[src/rtl/etc_block_pixel_sequencer.sv]
`default_nettype none
// ============================================================================
// Module   : etc_block_pixel_sequencer
// Brief    : Steps the ETC2 decoder through 16 pixels of one block and drains
//            the tile as four 128-bit row beats. Option: ETC_SEQ_TIMEOUT_EN.
// Revision : 1.0
// ============================================================================
module etc_block_pixel_sequencer #(
    parameter int TIMEOUT = 64,
    parameter int PIX_W   = 8
) (
    input  logic                 sclk,
    input  logic                 rsrt,
    input  logic                 in_valid,
    output logic                 in_ready,
    input  logic [63:0]          in_block,
    input  logic [0:2]           in_mode,
    input  logic                 in_alpha,
    output logic                 dec_rtr,
    output logic [63:0]          dec_block,
    output logic [0:2]           dec_mode,
    output logic                 dec_aplha,
    output logic [3:0]           dec_pixIdx,
    input  logic                 dec_color_rts,
    input  logic [PIX_W-1:0]     dec_r,
    input  logic [PIX_W-1:0]     dec_g,
    input  logic [PIX_W-1:0]     dec_b,
    input  logic [PIX_W-1:0]     dec_a,
    output logic                 out_valid,
    input  logic                 out_ready,
    output logic [16*PIX_W-1:0]  out_data,
    output logic [1:0]           out_row,
    output logic                 out_last,
    output logic                 busy,
    output logic                 err
);

    localparam logic [1:0] ST_IDLE  = 2'd0;
    localparam logic [1:0] ST_ISSUE = 2'd1;
    localparam logic [1:0] ST_WAIT  = 2'd2;
    localparam logic [1:0] ST_DRAIN = 2'd3;

    localparam logic [4*PIX_W-1:0] C_MAGENTA =
        {{PIX_W{1'b1}}, {PIX_W{1'b0}}, {PIX_W{1'b1}}, {PIX_W{1'b1}}};

    logic [1:0]         state_q, state_d;
    logic [3:0]         cnt_q, cnt_d;
    logic [1:0]         row_q, row_d;
    logic [63:0]        block_q, block_d;
    logic [0:2]         mode_q, mode_d;
    logic               alpha_q, alpha_d;
    logic [4*PIX_W-1:0] tile_q [16];

    logic               w_accept;
    logic               w_tmo;
    logic               w_pix_done;
    logic [4*PIX_W-1:0] w_wdata;
    logic [16*PIX_W-1:0] w_row_data;

    assign w_accept   = (state_q == ST_IDLE) && in_valid;
    assign w_pix_done = (state_q == ST_WAIT) && (dec_color_rts || w_tmo);
    assign w_wdata    = w_tmo ? C_MAGENTA : {dec_r, dec_g, dec_b, dec_a};

    // State register
    always_ff @(posedge sclk) begin
        if (rsrt) state_q <= ST_IDLE;
        else      state_q <= state_d;
    end

    // Next-state logic
    always_comb begin
        state_d = state_q;
        case (state_q)
            ST_IDLE:  if (w_accept) state_d = ST_ISSUE;
            ST_ISSUE: state_d = ST_WAIT;
            ST_WAIT:  if (w_pix_done) state_d = (cnt_q == 4'd15) ? ST_DRAIN : ST_ISSUE;
            ST_DRAIN: if (out_ready && (row_q == 2'd3)) state_d = ST_IDLE;
            default:  state_d = ST_IDLE;
        endcase
    end

    // Output logic
    always_comb begin
        in_ready  = (state_q == ST_IDLE);
        dec_rtr   = (state_q == ST_ISSUE);
        out_valid = (state_q == ST_DRAIN);
        out_last  = (state_q == ST_DRAIN) && (row_q == 2'd3);
        busy      = (state_q != ST_IDLE);
    end

    always_comb begin
        cnt_d   = cnt_q;
        row_d   = row_q;
        block_d = block_q;
        mode_d  = mode_q;
        alpha_d = alpha_q;
        if (w_accept) begin
            block_d = in_block;
            mode_d  = in_mode;
            alpha_d = in_alpha;
            cnt_d   = 4'd0;
        end
        if (w_pix_done) begin
            if (cnt_q == 4'd15) row_d = 2'd0;
            else                cnt_d = cnt_q + 4'd1;
        end
        if ((state_q == ST_DRAIN) && out_ready) row_d = row_q + 2'd1;
    end

    always_ff @(posedge sclk) begin
        if (rsrt) begin
            cnt_q   <= 4'd0;
            row_q   <= 2'd0;
            block_q <= 64'd0;
            mode_q  <= 3'd0;
            alpha_q <= 1'b0;
        end else begin
            cnt_q   <= cnt_d;
            row_q   <= row_d;
            block_q <= block_d;
            mode_q  <= mode_d;
            alpha_q <= alpha_d;
        end
    end

    // Tile contents need no reset; every slot is rewritten before a drain
    always_ff @(posedge sclk) begin
        if (w_pix_done) tile_q[cnt_q] <= w_wdata;
    end

    // Column-major ETC indexing: row y, column x lives in slot x*4 + y
    for (genvar x = 0; x < 4; x++) begin : g_col
        assign w_row_data[x*4*PIX_W +: 4*PIX_W] = tile_q[{2'(x), row_q}];
    end

`ifdef ETC_SEQ_TIMEOUT_EN
    localparam int TW = $clog2(TIMEOUT + 1);
    logic [TW-1:0] tmo_q, tmo_d;
    logic          err_q, err_d;

    always_comb begin
        tmo_d = tmo_q;
        err_d = err_q | w_tmo;
        if (state_q == ST_ISSUE)     tmo_d = '0;
        else if (state_q == ST_WAIT) tmo_d = tmo_q + TW'(1);
    end

    always_ff @(posedge sclk) begin
        if (rsrt) begin
            tmo_q <= '0;
            err_q <= 1'b0;
        end else begin
            tmo_q <= tmo_d;
            err_q <= err_d;
        end
    end

    assign w_tmo = (state_q == ST_WAIT) && !dec_color_rts && (tmo_q == TW'(TIMEOUT - 1));
    assign err   = err_q;
`else
    assign w_tmo = 1'b0;
    assign err   = 1'b0;
`endif

    assign dec_block  = block_q;
    assign dec_mode   = mode_q;
    assign dec_aplha  = alpha_q;
    assign dec_pixIdx = cnt_q;
    assign out_data   = w_row_data;
    assign out_row    = row_q;

endmodule
`default_nettype wire

[config.mk]
export PLATFORM = asap7
export DESIGN_NAME = etc_block_pixel_sequencer
export DESIGN_NICKNAME = d
export VERILOG_FILES = /design/src/rtl/etc_block_pixel_sequencer.sv
export SDC_FILE = /design/constraint.sdc
export NUM_CORES = 1
export LEC_CHECK = 0
export BUFFER_PORTS_ARGS = -buffer_cell BUFx2_ASAP7_75t_R
export CAP_MARGIN = 20
export CORE_MARGIN = 0.75
export CORE_UTILIZATION = 54
export CORNER = BC
export CTS_CLUSTER_SIZE = 28
export DETAILED_ROUTE_END_ITERATION = 12
export HOLD_SLACK_MARGIN = 10.0
export PLACE_DENSITY_LB_ADDON = 0.2
export SLEW_MARGIN = 20
export SYNTH_ARGS = -nofsm -noshare
export SYNTH_HDL_FRONTEND = slang
export SYNTH_SLANG_ARGS = --single-unit
[constraint.sdc]
# times in ps, capacitances in fF
create_clock -name sclk -period 170 [get_ports sclk]
set_input_delay 17 -clock sclk [delete_from_list [all_inputs] [get_ports sclk]]
set_output_delay 17 -clock sclk [all_outputs]
set_load 1 [all_outputs]
==> impl_metrics.env, run 1 <==
export IMPL_grt_usage_pct=14.8
export IMPL_grt_start_max_net_pins=48
export IMPL_critPathMaxFanout=18
export IMPL_cts_buffers=31
export IMPL_fill_cells=3470
export IMPL_peakVddDrop_mv=16.8
export IMPL_firstDrtPassIters=4
export IMPL_ys_seq_area_share_pct=43.8
export IMPL_drive_above_1_share_pct=42.8
export IMPL_io_buffers=311
export IMPL_cts_tree="done"
export IMPL_start_util_pct=54.6
export IMPL_ys_ff_latch=590
export IMPL_power_frac_seq_pct=46.6
export IMPL_criticalPathCategory="reg2out"
export IMPL_fin_nets=4144
export IMPL_gr_usage_m4_pct=3.63
export IMPL_coreArea_um2=720
export IMPL_clock_latency_ps=80
export IMPL_ys_types=26
export IMPL_wl_m3_um=5290
export IMPL_async_flop_share_pct=0
export IMPL_clockPowerShare_pct=31.4
export IMPL_path_cells="BUFx3 -> BUFx6f -> BUFx6f -> NAND2x1 -> OA211x2 -> AO21x1 -> BUFx2"
export IMPL_combPwrFrac_pct=22.1
export IMPL_cpMaxStageDelayCell="DFFHQNx3"
export IMPL_synth_nets=3329
export IMPL_setup_slack_ps=-111
export IMPL_period_share_pct=165
export IMPL_critPathMaxStageDelay_ps=56
export IMPL_finalWirelength_um=10500
export IMPL_fp_dieW_um=28.5
export IMPL_p_leak_nw=351
export IMPL_m2_usage_pct=33.1
export IMPL_power_switching_mw=3.48
export IMPL_use_m3_pct=32.3
export IMPL_drv_cap=0
export IMPL_place_hpwl_um=6280
export IMPL_grt_pass1_vias=29262
export IMPL_synth_ff_type="DFFHQNx1"
export IMPL_vias=32079
export IMPL_required_ps=153
export IMPL_die_area_um2=811
export IMPL_cp_common_cell="BUFx6f"
export IMPL_worst_path_buf_inv=4
export IMPL_clock_path_buffers=3
export IMPL_end_kind="primary output"
export IMPL_drtIter0Drc=852
export IMPL_n_antenna_cell=0
export IMPL_setup_viol=725
export IMPL_cts_sinks=590
export IMPL_overflow=0
export IMPL_failed_checks="negative setup slack"
export IMPL_dr_wl_m4_um=1320
export IMPL_fin_setup_tns_ps=-28480
export IMPL_multi_input_area_um2=180
export IMPL_avgSynthCellArea_um2=0.122
export IMPL_p_int_mw=9.77
export IMPL_chipHeight_um=28.5
export IMPL_clkTransAtPathRegs_ps=15
export IMPL_finalMaxSlewViolations=0
export IMPL_root_buffer="BUFx8"
export IMPL_io_pins=313
export IMPL_drc=0
export IMPL_netlist_instances=3224
export IMPL_sw_frac_of_total_pct=26.3
export IMPL_status="complete, but fails checks"
export IMPL_drt_vias_per_instance=7.44
export IMPL_hp_class="in2reg"
export IMPL_area_growth_pct=24.2
export IMPL_power_density_mw_per_mm2=27100
export IMPL_synth_area_um2=393
export IMPL_crit_arrival_ps=264
export IMPL_worstMarginPinSlew_ps=85.8
export IMPL_fin_skew_ps=8.75
export IMPL_regArea_um2=172
export IMPL_yosys_warnings=1
export IMPL_grt_first_pass_wirelength_um=15500
export IMPL_top_usage_layer="M2"
export IMPL_wl_m2_um=3580
export IMPL_worstSetupStartpointType="register"
export IMPL_clock_fmax_ghz=3.56
export IMPL_globalplace_congestion=0.580
export IMPL_fin_crit_ps=281
export IMPL_wl_per_cell_um=2.44
export IMPL_std_cell_rows=99
export IMPL_hold_violations=0
export IMPL_ant_nets=0
export IMPL_power_mw=13.2
export IMPL_crit_family="buffers and inverters"
export IMPL_max_slew_margin_pct=73.2
export IMPL_htreeDepth=1
export IMPL_rsz0062_at_grt="yes"
cell usage after synthesis (all sizes together), types with 2 or more instances:
cell,instances,area [um^2]
OA211,200,23.3
AND4,6,0.612
AND3,98,8.57
OA21,263,26.8
NAND2,203,17.8
OR4,2,0.204
OR5,2,0.233
OAI21,2,0.233
AND5,6,0.700
AO21,513,44.9
BUF,295,23.9
AOI21,98,11.4
DFFHQN,590,172
AND2,8,0.700
INV,467,20.5
OR2,72,6.30
NOR2,201,17.8
OR3,197,17.2
worst register-to-register path, stage delays in order (launching register included):
cell	delay [ps]
DFFHQNx2	53
INVx2	10
OR5x2	52
BUFx6f	25
BUFx6f	16
BUFx12f	12
OR3x1	22
OA21x2	13
repair_timing:
action,4_1_cts,5_1_grt
endpoints found under the hold margin,590,0
gates resized for setup,54,113
setup endpoints to repair,715,734
pin swaps,0,32
setup buffers,0,23
cloned,0,29
hold buffers,514,0
routing by layer:
| metal | share of wire, % | up-vias |
|---|---|---|
| M1 | - | 12171 |
| M3 | 50 | 2407 |
| M6 | 0.12 | 0 |
| M4 | 13 | 290 |
| M5 | 2.8 | 4 |
| M2 | 34 | 17207 |
| M7 | 0 | - |
final cells by class:
class	instances	area share, %
Clock buffer	44	2.55
Clock inverter	13	0.361
Inverter	467	4.21
Multi-Input combinational cell	1871	36.9
Sequential cell	590	35.2
Tap cell	248	1.48
Tie cell	1	0.00896
Timing Repair Buffer	1077	19.3
per-stage QoR:
stage | instance area, um^2 | cells | hold WS, ps | utilization (%) | setup WS, ps
after floorplan | 400 | 3224 | 11.7 | - | -13.4
after global placement | 426 | 3689 | 31.5 | 59.1 | -23.4
after detailed placement | 426 | 3689 | 32.0 | 59.1 | -23.7
after CTS | 479 | 4260 | 10.2 | 66.5 | -109
after global routing | 488 | 4311 | 13.2 | 67.8 | -117
final | 488 | 4311 | 16.4 | 67.8 | -111
power groups by stage:
stage	logic, mW	clock network [mW]	registers [mW]
floorplan	1.90	0	6.31
detailed placement	2.52	0	6.34
finish	2.92	4.15	6.17
global route	3.03	4.29	6.18
CTS	2.83	4.16	6.17
global placement	2.50	0	6.34
sequential cells by signal, indices dropped and copies added (netlist names), named ones only:
name,cells
dec_aplha,1
dec_block,64
dec_mode,3
dec_pixIdx,4
out_row,2
state_q,2
tile_q,512
layout by cell type, fill, tap and decap left out, types with 7 or more instances in the layout:
cell type / count
OA21x2: 263
NOR2x1: 166
OR2x2: 72
AO21x1: 513
BUFx6f: 119
BUFx12f: 23
AND3x1: 98
BUFx12: 7
INVx2: 8
OA211x2: 200
BUFx4f: 17
BUFx2: 791
AOI21x1: 98
NOR2x2: 35
INVx1: 459
OR3x1: 197
DFFHQNx1: 584
BUFx16f: 28
BUFx3: 129
NAND2x1: 199
logic make-up after synthesis:
logic type | after synthesis | synth area share, %
AOI/OAI and AO/OA | 1076 | 27.1
buffers and inverters | 762 | 11.3
DFF | 590 | 43.8
other | 1 | 0.0111
and+or+nand+nor | 795 | 17.8
path summary, 6_finish.rpt:
kind	start	endpoint	slack, ps	cells past startpoint
setup / recovery	register	out_data[69]	-111	7
hold / removal	in_block[43]	dec_block[43]$_SDFFE_PP0P_	16	7
setup reg to reg	state_q[0]$_SDFFE_PP0P_	tile_q[12][15]$_DFFE_PP_	-41	7
hold reg to reg	tile_q[7][18]$_DFFE_PP_	tile_q[7][18]$_DFFE_PP_	45	2
Power figures use the tool's default switching activity.
==> inputs of run 2 (changes only) <==
- SKIP_CTS_REPAIR_TIMING: unset -> 1
==> impl_metrics.env, run 2 (synthesized netlist as in run 1, its figures left out) <==
export IMPL_max_slew_margin_pct=71.3
export IMPL_regMostFlops="tile_q"
export IMPL_finalMaxSlewViolations=0
export IMPL_end_kind="primary output"
export IMPL_place_hpwl_um=6280
export IMPL_grt_pass1_vias=26178
export IMPL_wl_m2_um=3520
export IMPL_clock_fmax_ghz=3.53
export IMPL_status="complete, but fails checks"
export IMPL_coreArea_um2=720
export IMPL_grt_first_pass_wirelength_um=13600
export IMPL_layout_cells_most_common="BUFx2"
export IMPL_worstSetupStartpointType="register"
export IMPL_root_buffer="BUFx8"
export IMPL_fin_crit_ps=283
export IMPL_timing_rr_start="state_q[1]$_SDFFE_PP0P_"
export IMPL_drv_cap=0
export IMPL_cts_buffers=31
export IMPL_io_pins=313
export IMPL_worstMarginPinSlew_ps=91.9
export IMPL_worst_path_buf_inv=3
export IMPL_fin_skew_ps=8.53
export IMPL_n_antenna_cell=0
export IMPL_clkTransAtPathRegs_ps=16
export IMPL_fp_dieW_um=28.5
export IMPL_overflow=0
export IMPL_required_ps=153
export IMPL_setup_slack_ps=-113
export IMPL_rsz0062_at_grt="yes"
export IMPL_drc=0
export IMPL_multi_input_area_um2=180
export IMPL_drtIter0Drc=850
export IMPL_clock_latency_ps=81
export IMPL_hold_ws_ps=13.0
export IMPL_critPathMaxStageDelay_ps=62
export IMPL_largest_register_ffs=512
export IMPL_stdcell_count=4243
export IMPL_dr_wl_m4_um=1140
export IMPL_wl_per_cell_um=2.37
export IMPL_place_inst=3689
export IMPL_fin_nets=4076
export IMPL_htreeDepth=1
export IMPL_fin_setup_tns_ps=-23312
export IMPL_clock_path_buffers=3
export IMPL_die_area_um2=811
export IMPL_std_cell_rows=99
export IMPL_critPathMaxFanout=30
export IMPL_p_leak_nw=332
export IMPL_vias=31271
export IMPL_use_m3_pct=26.8
export IMPL_placed_cell_area_um2=426
export IMPL_setup_viol=722
export IMPL_crit_arrival_ps=266
export IMPL_dp_slack_ps=-23.7
export IMPL_top_usage_layer="M2"
export IMPL_fin_util_pct=66.3
export IMPL_design_area_um2=478
export IMPL_firstDrtPassIters=4
export IMPL_crit_family="flip-flops"
export IMPL_failed_checks="negative setup slack"
export IMPL_hp_start="dec_a[3]"
export IMPL_regArea_um2=172
export IMPL_cpMaxStageDelayCell="DFFHQNx3"
export IMPL_drive_above_1_share_pct=41.7
export IMPL_path_cells="BUFx4f -> BUFx6f -> OA211x2 -> AO21x1 -> BUFx2"
export IMPL_cts_sinks=590
export IMPL_m2_usage_pct=30.5
export IMPL_drt_vias_per_instance=7.37
export IMPL_cts_tree="done"
export IMPL_power_density_mw_per_mm2=27600
export IMPL_globalplace_congestion=0.580
export IMPL_chipHeight_um=28.5
export IMPL_start_util_pct=54.6
export IMPL_grt_usage_pct=12.8
export IMPL_finalWirelength_um=10100
export IMPL_peakVddDrop_mv=16.9
export IMPL_area_growth_pct=21.5
export IMPL_power_mw=13.2
export IMPL_period_share_pct=167
export IMPL_wl_m3_um=5160
export IMPL_criticalPathCategory="reg2out"
export IMPL_io_buffers=311
export IMPL_gr_usage_m4_pct=3.07
export IMPL_hold_violations=0
export IMPL_grt_start_max_net_pins=48
export IMPL_ant_nets=0
export IMPL_hp_class="in2reg"
export IMPL_final_cell_mix="BUFx2, DFFHQNx1, AO21x1"
export IMPL_fill_cells=3546
-- run 2: worst register-to-register path, stage delays in order (launching register included) --
cell and delay (ps):
DFFHQNx1 48, BUFx6f 21, AND3x1 30, BUFx6f 25, OR2x2 48, OA211x2 21
-- run 2: final timing paths --
| kind | end | slack (ps) | depth (start not counted) |
|---|---|---|---|
| setup / recovery | out_data[82] | -113 | 5 |
| hold / removal | tile_q[11][3]$_DFFE_PP_ | 13 | 5 |
| hold reg to reg | tile_q[7][12]$_DFFE_PP_ | 45 | 2 |
| setup reg to reg | dec_block[12]$_SDFFE_PP0P_ | -30 | 5 |
-- run 2: area by class of cell --
type	count	area share [%]
Clock buffer	44	2.60
Clock inverter	13	0.369
Inverter	467	4.29
Multi-Input combinational cell	1871	37.7
Sequential cell	590	36.0
Tap cell	248	1.51
Tie cell	1	0.00916
Timing Repair Buffer	1009	17.5
-- run 2: where the power goes --
group / total (mW) / switching (mW) / internal, mW
combinational: 2.85 / 1.18 / 1.67
clock: 4.15 / 1.99 / 2.16
sequential: 6.17 / 0.293 / 5.88
total: 13.2 / 3.45 / 9.71
-- run 2: routing by layer --
metal,share of wire [%],up-vias
M1,-,12035
M2,35,16859
M3,51,2115
M4,11,256
M5,2.4,3
M6,0,3
M7,0.0099,-
